==> config.mk <==
export PLATFORM = ihp-sg13g2
export DESIGN_NAME = mem_ctrl_sequencer
export DESIGN_NICKNAME = d
export VERILOG_FILES = /design/src/rtl/mem_ctrl_sequencer.sv
export SDC_FILE = /design/constraint.sdc
export NUM_CORES = 1
export LEC_CHECK = 0
export ABC_CLOCK_PERIOD_IN_PS = 1800
export BUFFER_PORTS_ARGS = -buffer_cell sg13g2_buf_1
export CAP_MARGIN = 20
export CORE_MARGIN = 20
export CORE_UTILIZATION = 45
export DETAILED_ROUTE_END_ITERATION = 12
export GPL_TIMING_DRIVEN = 0
export PLACE_DENSITY = 0.67
export SETUP_SLACK_MARGIN = 0.15
export SYNTH_ARGS = -nofsm -noshare
export SYNTH_HDL_FRONTEND = slang
export SYNTH_SLANG_ARGS = --single-unit
==> constraint.sdc <==
create_clock -name clk -period 1.8 [get_ports clk]
set_clock_uncertainty 0.1 [all_clocks]
set_input_delay 0.27 -clock clk [delete_from_list [all_inputs] [get_ports clk]]
set_output_delay 0.27 -clock clk [all_outputs]
set_load 0.005 [all_outputs]
==> src/rtl/mem_ctrl_sequencer.sv <==
// mem_ctrl_sequencer: expands SET_ADDR/WRITE/PLAY/STOP_ALL commands into per-channel control-byte sequences.
// Define MEM_SEQ_ABORT_EN to add an abort input that cancels a running command.
module mem_ctrl_sequencer #(
    parameter int ADDR_W = 8,
    parameter int DATA_W = 8,
    parameter int LEN_W  = 8
) (
    input  logic              clk,
    input  logic              rst,
`ifdef MEM_SEQ_ABORT_EN
    input  logic              abort,
`endif
    input  logic              cmd_valid,
    output logic              cmd_ready,
    input  logic [1:0]        cmd_op,
    input  logic [1:0]        cmd_ch,
    input  logic [ADDR_W-1:0] cmd_arg,
    input  logic [LEN_W-1:0]  cmd_len,
    input  logic              wdata_valid,
    output logic              wdata_ready,
    input  logic [DATA_W-1:0] wdata,
    output logic              done,
    output logic              err,
    output logic [7:0]        ctrl_0,
    output logic [7:0]        ctrl_1,
    output logic [7:0]        ctrl_2,
    output logic [7:0]        ctrl_3
);
    localparam int SW = (ADDR_W > DATA_W) ? ADDR_W : DATA_W;
    localparam int CW = $clog2(SW + 1);
    localparam logic [1:0] OP_SET = 2'b00, OP_WR = 2'b01, OP_PLAY = 2'b10;

    typedef enum logic [2:0] {IDLE, SHIFT, STROBE, ADV, WAIT_DATA} state_t;

    state_t            state_q;
    logic [1:0]        op_q, ch_q;
    logic [SW-1:0]     sh_q;
    logic [CW-1:0]     cnt_q;
    logic [LEN_W-1:0]  len_q;
    logic [3:0]        play_q, dout_q, mode_q;
    logic              din_q, wen_q, wr_q, sa_q, na_q, done_q, err_q;
    logic              ab;
    logic [3:0]        hit;
    logic [7:0]        ctrl [4];

`ifdef MEM_SEQ_ABORT_EN
    assign ab = abort;
`else
    assign ab = 1'b0;
`endif

    always_ff @(posedge clk) begin
        if (rst) begin
            state_q <= IDLE;
            op_q    <= '0;
            ch_q    <= '0;
            sh_q    <= '0;
            cnt_q   <= '0;
            len_q   <= '0;
            play_q  <= '0;
            dout_q  <= '0;
            mode_q  <= '0;
            din_q   <= 1'b0;
            wen_q   <= 1'b0;
            wr_q    <= 1'b0;
            sa_q    <= 1'b0;
            na_q    <= 1'b0;
            done_q  <= 1'b0;
            err_q   <= 1'b0;
        end else begin
            wr_q   <= 1'b0;
            sa_q   <= 1'b0;
            na_q   <= 1'b0;
            done_q <= 1'b0;
            err_q  <= 1'b0;
            if (state_q != IDLE && ab) begin
                state_q <= IDLE;
                din_q   <= 1'b0;
                wen_q   <= 1'b0;
                done_q  <= 1'b1;
                err_q   <= 1'b1;
            end else begin
                case (state_q)
                    IDLE: if (cmd_valid) begin
                        ch_q <= cmd_ch;
                        op_q <= cmd_op;
                        // Address and data loads are refused while the channel is playing.
                        if (!cmd_op[1] && play_q[cmd_ch]) begin
                            done_q <= 1'b1;
                            err_q  <= 1'b1;
                        end else if (cmd_op == OP_SET) begin
                            state_q <= SHIFT;
                            din_q   <= cmd_arg[ADDR_W-1];
                            sh_q    <= SW'(cmd_arg) << (SW - ADDR_W + 1);
                            cnt_q   <= CW'(ADDR_W - 1);
                        end else if (cmd_op == OP_WR) begin
                            if (cmd_len == '0) done_q <= 1'b1;
                            else begin
                                state_q <= WAIT_DATA;
                                len_q   <= cmd_len;
                            end
                        end else if (cmd_op == OP_PLAY) begin
                            play_q[cmd_ch] <= cmd_arg[0];
                            dout_q[cmd_ch] <= cmd_arg[0];
                            mode_q[cmd_ch] <= cmd_arg[1];
                            done_q         <= 1'b1;
                        end else begin
                            play_q <= '0;
                            dout_q <= '0;
                            done_q <= 1'b1;
                        end
                    end
                    WAIT_DATA: if (wdata_valid) begin
                        state_q <= SHIFT;
                        wen_q   <= 1'b1;
                        din_q   <= wdata[DATA_W-1];
                        sh_q    <= SW'(wdata) << (SW - DATA_W + 1);
                        cnt_q   <= CW'(DATA_W - 1);
                    end
                    SHIFT: if (cnt_q != '0) begin
                        din_q <= sh_q[SW-1];
                        sh_q  <= sh_q << 1;
                        cnt_q <= cnt_q - CW'(1);
                    end else begin
                        state_q <= STROBE;
                        din_q   <= 1'b0;
                        sa_q    <= op_q == OP_SET;
                        wr_q    <= op_q == OP_WR;
                    end
                    STROBE: begin
                        wen_q <= 1'b0;
                        if (op_q == OP_SET) begin
                            state_q <= IDLE;
                            done_q  <= 1'b1;
                        end else begin
                            state_q <= ADV;
                            na_q    <= 1'b1;
                        end
                    end
                    ADV: if (len_q == LEN_W'(1)) begin
                        state_q <= IDLE;
                        done_q  <= 1'b1;
                    end else begin
                        state_q <= WAIT_DATA;
                        len_q   <= len_q - LEN_W'(1);
                    end
                    default: state_q <= IDLE;
                endcase
            end
        end
    end

    assign cmd_ready   = state_q == IDLE;
    assign wdata_ready = state_q == WAIT_DATA;
    assign done        = done_q;
    assign err         = err_q;
    assign hit         = 4'b0001 << ch_q;

    for (genvar i = 0; i < 4; i++) begin : g_ctrl
        assign ctrl[i] = {dout_q[i], hit[i] & din_q, mode_q[i], hit[i] & wen_q,
                          play_q[i], hit[i] & na_q, hit[i] & sa_q, hit[i] & wr_q};
    end

    assign ctrl_0 = ctrl[0];
    assign ctrl_1 = ctrl[1];
    assign ctrl_2 = ctrl[2];
    assign ctrl_3 = ctrl[3];
endmodule
==> results of run 1 <==
==> metrics by stage <==
| stage | cell area (um2) | hold WS [ps] |
|---|---|---|
| after global routing | 6030 | 119 |
| after CTS | 5920 | 128 |
| after global placement | 5590 | 188 |
| final | 6030 | 130 |
| after detailed placement | 5730 | 195 |
| after floorplan | 5120 | 173 |
==> worst register-to-register path: cells and delay by family (launching register included) <==
family                 cells  stage delay (ps)
DFF                        1              230
muxes                      1              200
buffers and inverters      3              360
and+or+nand+nor            4              570
==> path summary, 6_finish.rpt <==
kind / cells past startpoint / slack [ps] / startpoint / endpoint
worst max-delay path: 9 / 220 / cmd_ch[0] / len_q[1]
worst min-delay path: 3 / 130 / cmd_ch[0] / ch_q[0]
worst max register to register: 8 / 230 / state_q[0] / mode_q[1]
worst min register to register: 2 / 210 / mode_q[0] / mode_q[0]
==> power groups by stage <==
stage                     clock (W)  combinational (W)  sequential (W)
after floorplan                   0           0.000313         0.00137
final                      0.000408           0.000465         0.00137
after CTS                  0.000424           0.000445         0.00137
after global placement            0           0.000419         0.00139
after global routing       0.000456           0.000511         0.00138
after detailed placement          0           0.000441         0.00139
==> per-layer routing <==
| layer | track usage, % | vias to the layer above | wire length [um] | part of all wire, % |
|---|---|---|---|---|
| Metal5 | 0 | - | 0 | 0 |
| Metal1 | - | 1458 | - | - |
| Metal3 | 12.4 | 72 | 5220 | 47 |
| Metal4 | 0 | 0 | 329 | 3.0 |
| Metal2 | 17.5 | 1215 | 5470 | 50 |
==> registers in the layout (all words and copies together), names as in the netlist, 2 cells and up <==
signal	flops
sh_q	7
state_q	3
op_q	2
play_q	4
mode_q	4
cnt_q	4
ch_q	2
len_q	8
==> placed cells by master (no fill, tap or decap), types with 2 or more instances in the layout <==
cell	Yosys	final
nand4_1	2	2
mux2_1	14	14
nand2b_1	12	12
nor4_2	0	3
nor4_1	12	9
inv_1	17	22
buf_4	1	10
a221oi_1	8	8
tiehi	1	41
buf_2	2	11
nand3b_1	3	3
nor3_1	14	12
or2_1	6	6
nand3_1	5	5
a21o_1	3	3
inv_2	0	2
nor2_1	28	26
nand2_1	27	27
and2_1	23	23
o21ai_1	23	23
or4_1	9	9
nor2b_1	20	20
a22oi_1	11	11
or3_1	2	2
nor2_2	1	3
nor3_2	0	2
a21oi_1	30	30
dfrbpq_1	41	41
and3_1	2	2
buf_1	18	101
==> timing repair <==
item	in CTS	in global routing
pin swaps	2	3
hold endpoints to repair	0	0
gates resized for setup	2	16
cloned	0	0
setup buffers	2	6
endpoints found under the setup margin	11	22
==> area by class of cell <==
class,instances,area [um2]
plain buffers,22,189
clock buffers,9,131
clock inverters,7,38.1
fillers,586,4120
inverters,17,96.2
multi-input cells,256,2590
flip-flops and latches,41,2010
tie cells,41,298
repair buffers,92,682
==> cell families (layout without fill, tap and decap cells) <==
kind of cell	after synthesis	in the layout	synth area share (%)
simple gates	167	167	31.5
compound gates	75	75	15.6
flops	41	41	41.6
buf+inv	39	147	5.79
mux	14	14	5.26
other cells	1	41	0.150
==> impl_metrics.json, run 1 <==
{
  "start_kind": "input pin",
  "hp-class": "in2reg",
  "worst-setup-path-type": "in2reg",
  "clk_path_buf_depth": 2,
  "dieWidth_um": 144,
  "seq_area_frac_synth_pct": 41.6,
  "crit_path_end_kind": "register",
  "crit_chain": "buf_8 > buf_2 > mux2_1 > a221oi_1 > nor2_2 > buf_1 > buf_1 > or4_1 > o21ai_1",
  "cp_slowest_cell": "a221oi_1",
  "fin_util_pct": 59.4,
  "internal-power_w": 0.00173,
  "io_pins": 68,
  "fmax_ghz": 0.632,
  "cts_tree": "done",
  "wl_um": 11000,
  "cts_buffers": 9,
  "synth_top_area_cell": "dfrbpq_1",
  "rsz0062_at_grt": "false",
  "slew_headroom_pct": 86.0,
  "post-route-period-util_pct": 87.9,
  "ir_worst_vdd_uv": 3760,
  "total_power_w": 0.00224,
  "dpl.cell_count": 461,
  "worst_path_largest_cell_delay_ps": 260,
  "clk_latency_ps": 230,
  "yosys_warnings": 1,
  "status": "complete, no violations",
  "yosysMostFrequentCell": "dfrbpq_1",
  "cts.sinks": 41,
  "gp_congestion": 0.541,
  "syn_area_um2": 4830,
  "synth.distinct_cells": 29,
  "switching_power_w": 0.000519,
  "drt_iter0_markers": 152,
  "final-setup-viol-count": 0,
  "htree_levels": 3,
  "design.die.area_um2": 20600,
  "cp.required_ps": 1800,
  "rows": 26,
  "p_seq_share_pct": 61.1,
  "grt_start_max_net_pins": 9,
  "setup_tns_ps": 0,
  "worst_pin_slew_ps": 351,
  "critPathArrivalTime_ps": 1580,
  "avgSynthCellArea_um2": 14.3,
  "drive_gt1_share_pct": 6.60,
  "path_buf_inv": 4,
  "initial_core_util_pct": 47.6,
  "drtAntennaViolNets": 0,
  "ys_seq_elements": 41,
  "p_per_area_nw_per_um2": 372,
  "drv_slew": 0,
  "core_area_um2": 10100,
  "crit_fanout": 8,
  "die_y_um": 144,
  "nNetsFinal": 512,
  "period_minus_slack_ps": 1580,
  "layout_setup_ws_ps": 217,
  "cts_root_buf": "buf_4",
  "synth_flop_cell": "dfrbpq_1",
  "power.leakage_nw": 276,
  "track_usage_pct": 7.32,
  "wl_per_cell_um": 22.7,
  "vias": 2745,
  "dpl_worst_slack_ps": -108,
  "portBuffers": 65,
  "synth_area_leaders": "dfrbpq_1, a21oi_1, mux2_1",
  "drv_fanout": 0,
  "dr.pass1.iters": 4,
  "post-dp-hpwl_um": 8900,
  "synthTopCellsByCount": "dfrbpq_1, a21oi_1, nor2_1",
  "viasPerCell": 5.66,
  "grt_pass1_wl_um": 17000,
  "pwr-share-comb_pct": 20.7,
  "synthCells": 337,
  "crit_family": "buffers and inverters",
  "hold_viol": 0,
  "final_cells": 485,
  "swShare_pct": 23.1,
  "postCtsHoldBufs": 0,
  "drc_errors": 0,
  "clock_power_share_pct": 18.2,
  "antennaDiodeCount": 0,
  "taps": 0,
  "max_cap_viol_count": 0,
  "path_clk_slew_ps": 40,
  "area_growth_syn_to_layout_pct": 24.9,
  "grt_pass1_vias": 2727,
  "grt.overflow.total": 0,
  "antenna_found_initial": 0,
  "cp_common_cell": "buf_1",
  "netlist.area_leader.share_pct": 41.6
}
No activity file was read; power rests on OpenSTA's default activity.
==> run 2: changes to the inputs <==
--- a/config.mk
+++ b/config.mk
@@ -5,6 +5,7 @@
 export SDC_FILE = /design/constraint.sdc
 export NUM_CORES = 1
 export LEC_CHECK = 0
+export ABC_AREA = 1
 export ABC_CLOCK_PERIOD_IN_PS = 1800
 export BUFFER_PORTS_ARGS = -buffer_cell sg13g2_buf_1
 export CAP_MARGIN = 20
==> run 2 against run 1 <==
  * Sequential share of layout area rose by 2.7 points
  * Utilization fell by 0.35 points
  * Synthesized cell count rose by 3.6%
  * Highest routed layer unchanged
  * Routed wire length fell by 11%
  * Largest cell class unchanged
  * Total power fell by 11%
  * First-iteration DRC count fell by 19%
  * Non-clock buffer count fell by 21
  * Flip-flop and latch count did not move
  * Critical path depth rose by 7
  * Design area fell by 7.5%
  * Register-to-register slack improved by 80 ps
==> impl_metrics.json, run 2 <==
{
  "status": "complete, no violations",
  "crit_path_end_kind": "register",
  "synthCells": 349,
  "synth.distinct_cells": 25,
  "dpl_worst_slack_ps": -38.9,
  "antenna_found_initial": 0,
  "swShare_pct": 20.5,
  "max_cap_viol_count": 0,
  "cp.required_ps": 1810,
  "r2r-end": "sh_q[5]",
  "holdPathEnd": "sa_q",
  "ir_worst_vdd_uv": 6670,
  "seq_area_frac_synth_pct": 44.5,
  "drc_errors": 0,
  "grt_pass1_vias": 2548,
  "hold_depth": 2,
  "final_common_cell": "buf_1",
  "wl_um": 9790,
  "io_pins": 68,
  "pwr-share-comb_pct": 12.8,
  "path_clk_slew_ps": 50,
  "grt_pass1_wl_um": 15200,
  "hp-class": "in2reg",
  "final_cells": 486,
  "period_minus_slack_ps": 1500,
  "dieWidth_um": 140,
  "gp_congestion": 0.551,
  "drv_fanout": 0,
  "postCtsHoldBufs": 0,
  "drt_iter0_markers": 123,
  "worstHoldStart": "rst",
  "nNetsFinal": 513,
  "rrSetupSlack_ps": 310,
  "avgSynthCellArea_um2": 12.9,
  "multi_input_area_um2": 2180,
  "synthTopCellsByCount": "nor2_1, nand2_1, dfrbpq_1",
  "grt_start_max_net_pins": 9,
  "worst-setup-path-type": "in2reg",
  "design.die.area_um2": 19700,
  "clock_power_share_pct": 21.0,
  "grt_use_metal3_pct": 11.8,
  "r2r_cells": 10,
  "synth_area_leaders": "dfrbpq_1, nor2_1, nand2_1",
  "drive_gt1_share_pct": 5.97,
  "rows": 25,
  "power.leakage_nw": 256,
  "synth_flop_cell": "dfrbpq_1",
  "reg_top3": "len_q: 8 flops, sh_q: 7 flops",
  "grt_busiest_layer": "Metal2",
  "ys_seq_elements": 41,
  "dr.pass1.iters": 4,
  "fmax_ghz": 0.667,
  "worst_pin_slew_ps": 244,
  "largest_reg_flops": 8,
  "mostFrequentLayoutCells": "buf_1, nor2_1, nand2_1, inv_1",
  "dpl.cell_count": 470,
  "switching_power_w": 0.000409,
  "track_usage_pct": 6.85,
  "hold_viol": 0,
  "drv_slew": 0,
  "cts_tree": "done",
  "post-route-period-util_pct": 83.3,
  "synth_top_area_cell": "dfrbpq_1",
  "critPathArrivalTime_ps": 1510,
  "final-setup-viol-count": 0,
  "p_per_area_nw_per_um2": 359,
  "die_y_um": 140,
  "yosysMostFrequentCell": "nor2_1",
  "htree_levels": 3,
  "initial_core_util_pct": 47.9,
  "portBuffers": 67,
  "vias": 2528,
  "clk_path_buf_depth": 2,
  "taps": 0,
  "rr_startpoint": "state_q[2]",
  "n_fill_cell": 558,
  "start_kind": "input pin",
  "cts.sinks": 41,
  "netlist.area_leader.share_pct": 44.5,
  "post-dp-hpwl_um": 8080,
  "yosys_warnings": 1,
  "metal2_usage_pct": 16.2,
  "crit_fanout": 8,
  "internal-power_w": 0.00159,
  "wl_per_cell_um": 20.1,
  "rsz0062_at_grt": "false",
  "area_growth_syn_to_layout_pct": 23.4,
  "seq_area_um2": 2010,
  "worstSetupStartpoint": "cmd_ch[0]",
  "core_area_um2": 9430,
  "drtAntennaViolNets": 0,
  "syn_area_um2": 4520,
  "top_register": "len_q",
  "cts_root_buf": "buf_4",
  "antennaDiodeCount": 0,
  "slew_headroom_pct": 90.3,
  "cts_buffers": 9,
  "viasPerCell": 5.20,
  "grt.metal4_usage_pct": 0,
  "layout_setup_ws_ps": 301,
  "grt.overflow.total": 0,
  "p_seq_share_pct": 66.3,
  "clk_latency_ps": 230
}
## run 2: changes by cell type after synthesis, moves of 14 or more
cell / change
mux2_1: -14
nor2_1: +38
and2_1: -19
nand2_1: +29
inv_1: +20
## run 2: cells by family after synthesis
logic type / count (synthesis) / share of synthesized area [%]
and+or+nand+nor: 188 / 34.0
other: 1 / 0.161
DFF: 41 / 44.5
xor gates and xnor gates: 3 / 0.964
buffers and inverters: 53 / 7.23
AOI/OAI and AO/OA: 63 / 13.2
## run 2: timing repair
| item | CTS | global route |
|---|---|---|
| resized for setup | 0 | 5 |
| endpoints found under the setup margin | 0 | 15 |
| setup buffers | 0 | 0 |
| hold endpoints to repair | 0 | 0 |
## run 2: routing by layer
| metal | wire length [um] | up-vias |
|---|---|---|
| Metal1 | - | 1399 |
| Metal2 | 4940 | 1091 |
| Metal3 | 4680 | 38 |
| Metal4 | 178 | 0 |
| Metal5 | 0 | - |
## run 2: power by group through the flow
stage | registers [W] | clock network [W] | logic (W)
global placement | 0.00134 | 0 | 0.000240
global route | 0.00133 | 0.000473 | 0.000289
detailed placement | 0.00134 | 0 | 0.000252
finish | 0.00132 | 0.000419 | 0.000255
floorplan | 0.00133 | 0 | 0.000174
CTS | 0.00132 | 0.000435 | 0.000253
## run 2: layout make-up
class | count | area share (%)
Buffer | 12 | 1.66
Tie cell | 41 | 5.34
Inverter | 41 | 4.20
Multi-Input combinational cell | 254 | 39.1
Clock buffer | 9 | 2.34
Timing Repair Buffer | 81 | 10.7
Sequential cell | 41 | 36.0
Clock inverter | 7 | 0.684
## run 2: worst max path at each step
stage,to,slack [ps],depth (start not counted)
after CTS,len_q[7],200,16
after global placement,sh_q[2],230,13
final,len_q[7],300,16
after global routing,len_q[7],180,16
after floorplan,cnt_q[0],610,11
after detailed placement,len_q[7],-40,16
## run 2: through the flow
stage | power, W | util (%) | instance area (um2) | hold WS, ps | TNS [ps]
detailed placement | 0.00159 | 57.2 | 5390 | 175 | -62.9
CTS | 0.00201 | 59.0 | 5560 | 117 | 0
finish | 0.00200 | 59.1 | 5570 | 124 | 0
global placement | 0.00158 | 56.1 | 5290 | 165 | 0
floorplan | 0.00151 | - | 4810 | 151 | 0
global route | 0.00209 | 59.1 | 5570 | 116 | 0
## run 2: critical path: stages
cell     delay (ps)
buf_1           130
inv_1            90
nand2_1          90
nor2b_1          70
nor2_1           40
nand2_1          40
nand2_1          90
nand2_1          60
nand2_2         100
nand2_2          60
buf_2           140
inv_4            40
buf_2           110
nand2_1          50
nand2_1          50
nor2_1           60
==> run 3: changes to the inputs <==
--- a/config.mk
+++ b/config.mk
@@ -6,7 +6,7 @@
 export NUM_CORES = 1
 export LEC_CHECK = 0
 export ABC_AREA = 1
-export ABC_CLOCK_PERIOD_IN_PS = 1800
+export ABC_CLOCK_PERIOD_IN_PS = 1500
 export BUFFER_PORTS_ARGS = -buffer_cell sg13g2_buf_1
 export CAP_MARGIN = 20
 export CORE_MARGIN = 20
==> constraint.sdc (replaced) <==
create_clock -name clk -period 1.5 [get_ports clk]
set_clock_uncertainty 0.1 [all_clocks]
set_input_delay 0.225 -clock clk [delete_from_list [all_inputs] [get_ports clk]]
set_output_delay 0.225 -clock clk [all_outputs]
set_load 0.005 [all_outputs]
==> run 3 against run 2 <==
  * First-iteration DRC count up 28%
  * Largest cell class unchanged
  * Critical path type is now reg2reg
  * Critical endpoint is now sh_q[5]
  * Combinational power grew 35%
  * Largest power group unchanged
  * Design area is 5.0% higher
  * Clock power rose by 20%
==> impl_metrics.json, run 3 (same netlist as run 2, synthesis figures left out) <==
{
  "slew_headroom_pct": 91.6,
  "viasPerCell": 5.23,
  "die_y_um": 140,
  "antennaDiodeCount": 0,
  "core_area_um2": 9430,
  "post-route-period-util_pct": 85.8,
  "cts_root_buf": "buf_4",
  "post-dp-hpwl_um": 8080,
  "start_kind": "register",
  "drv_fanout": 0,
  "p_per_area_nw_per_um2": 417,
  "dieWidth_um": 140,
  "crit_path_end_kind": "register",
  "rrSetupSlack_ps": 210,
  "final_cells": 504,
  "fin_util_pct": 62.0,
  "track_usage_pct": 7.00,
  "gp_congestion": 0.551,
  "reg_top3": "len_q: 8 flops, sh_q: 7 flops",
  "drt_iter0_markers": 157,
  "rsz0062_at_grt": "true",
  "mostFrequentLayoutCells": "buf_1, nor2_1, nand2_1, inv_1, tiehi",
  "htree_levels": 3,
  "crit_chain": "nor3_2 > buf_1 > nor2b_1 > nor2_1 > buf_2 > buf_2 > nand4_1 > nand2_1 > nor2_1",
  "period_minus_slack_ps": 1290,
  "drtAntennaViolNets": 0,
  "rows": 25,
  "wl_per_cell_um": 20.0,
  "grt_pass1_vias": 2588,
  "vias": 2638,
  "final-setup-viol-count": 0,
  "hold_viol": 0,
  "drv_slew": 0,
  "grt_pass1_wl_um": 15600,
  "io_pins": 68,
  "max_cap_viol_count": 0,
  "cts.sinks": 41,
  "worst-setup-path-type": "reg2reg",
  "antenna_found_initial": 0,
  "clk_latency_ps": 230,
  "grt_start_max_net_pins": 9,
  "final_common_cell": "buf_1",
  "drive_gt1_share_pct": 12.3,
  "worstSetupStartpoint": "state_q[2]",
  "top_register": "len_q",
  "postCtsHoldBufs": 0,
  "cp.required_ps": 1510,
  "area_growth_syn_to_layout_pct": 29.6,
  "cts_tree": "done",
  "largest_reg_flops": 8,
  "crit_fanout": 8,
  "fmax_ghz": 0.777,
  "ir_worst_vdd_uv": 7190,
  "rr_startpoint": "state_q[2]",
  "nNetsFinal": 531,
  "initial_core_util_pct": 47.9,
  "crit_family": "simple AND/OR/NAND/NOR gates",
  "worst_pin_slew_ps": 211,
  "portBuffers": 67,
  "critPathArrivalTime_ps": 1290,
  "cp_slowest_cell": "dfrbpq_2",
  "hp-class": "in2reg",
  "power.leakage_nw": 244,
  "path_buf_inv": 3,
  "status": "complete, no violations",
  "worstHoldStart": "rst",
  "grt.overflow.total": 0,
  "taps": 0,
  "worst_path_largest_cell_delay_ps": 220,
  "wl_um": 10100,
  "design.die.area_um2": 19700,
  "drc_errors": 0,
  "dpl.cell_count": 470,
  "cts_buffers": 9,
  "clk_path_buf_depth": 2,
  "dr.pass1.iters": 4,
  "path_clk_slew_ps": 50
}
-- run 3: final timing paths --
check,end,cells past startpoint
worst max-delay path,sh_q[5],9
worst min-delay path,sa_q,2
worst max register to register,sh_q[5],9
worst min register to register,cnt_q[3],2
-- run 3: per-stage QoR --
step                setup TNS, ps  hold slack (ps)  power (W)  area (um2)  setup WS, ps
floorplan                       0              151    0.00181        4810           344
global placement             -269              165    0.00189        5290         -29.8
detailed placement          -2600              175    0.00191        5390          -294
CTS                             0             72.5    0.00243        5690           139
global route                    0             71.0    0.00255        5850           136
finish                          0             79.4    0.00244        5850           213
-- run 3: final cells by class --
| class | instances | area [um2] |
|---|---|---|
| clock inverters | 7 | 38.1 |
| multi-input cells | 254 | 2230 |
| clock buffers | 9 | 131 |
| tie cells | 41 | 298 |
| flip-flops and latches | 41 | 2030 |
| repair buffers | 99 | 798 |
| plain buffers | 12 | 92.5 |
| fillers | 542 | 3580 |
| inverters | 41 | 238 |
-- run 3: where the power goes --
part | internal (W) | switching (W) | total (W)
clock | 0.000235 | 0.000268 | 0.000503
combinational | 0.000142 | 0.000204 | 0.000345
sequential | 0.00156 | 0.0000327 | 0.00159
total | 0.00194 | 0.000504 | 0.00244
-- run 3: worst register-to-register path, stage by stage, from the launching register on --
cell	delay, ps
dfrbpq_2	220
nor3_2	150
buf_1	110
nor2b_1	120
nor2_1	70
buf_2	90
buf_2	120
nand4_1	60
nand2_1	60
nor2_1	60
-- run 3: repair_timing --
| action | CTS | global route |
|---|---|---|
| gates resized for setup | 17 | 27 |
| setup endpoints to repair | 28 | 29 |
| pin swaps | 2 | 9 |
| setup buffers | 7 | 11 |
-- run 3: per-layer routing --
layer   GRT usage (%)  wire length [um]  up-vias
Metal2           16.7              5070     1163
Metal5              0                 0        -
Metal1              -                 -     1437
Metal4              0               221        0
Metal3           11.9              4760       38
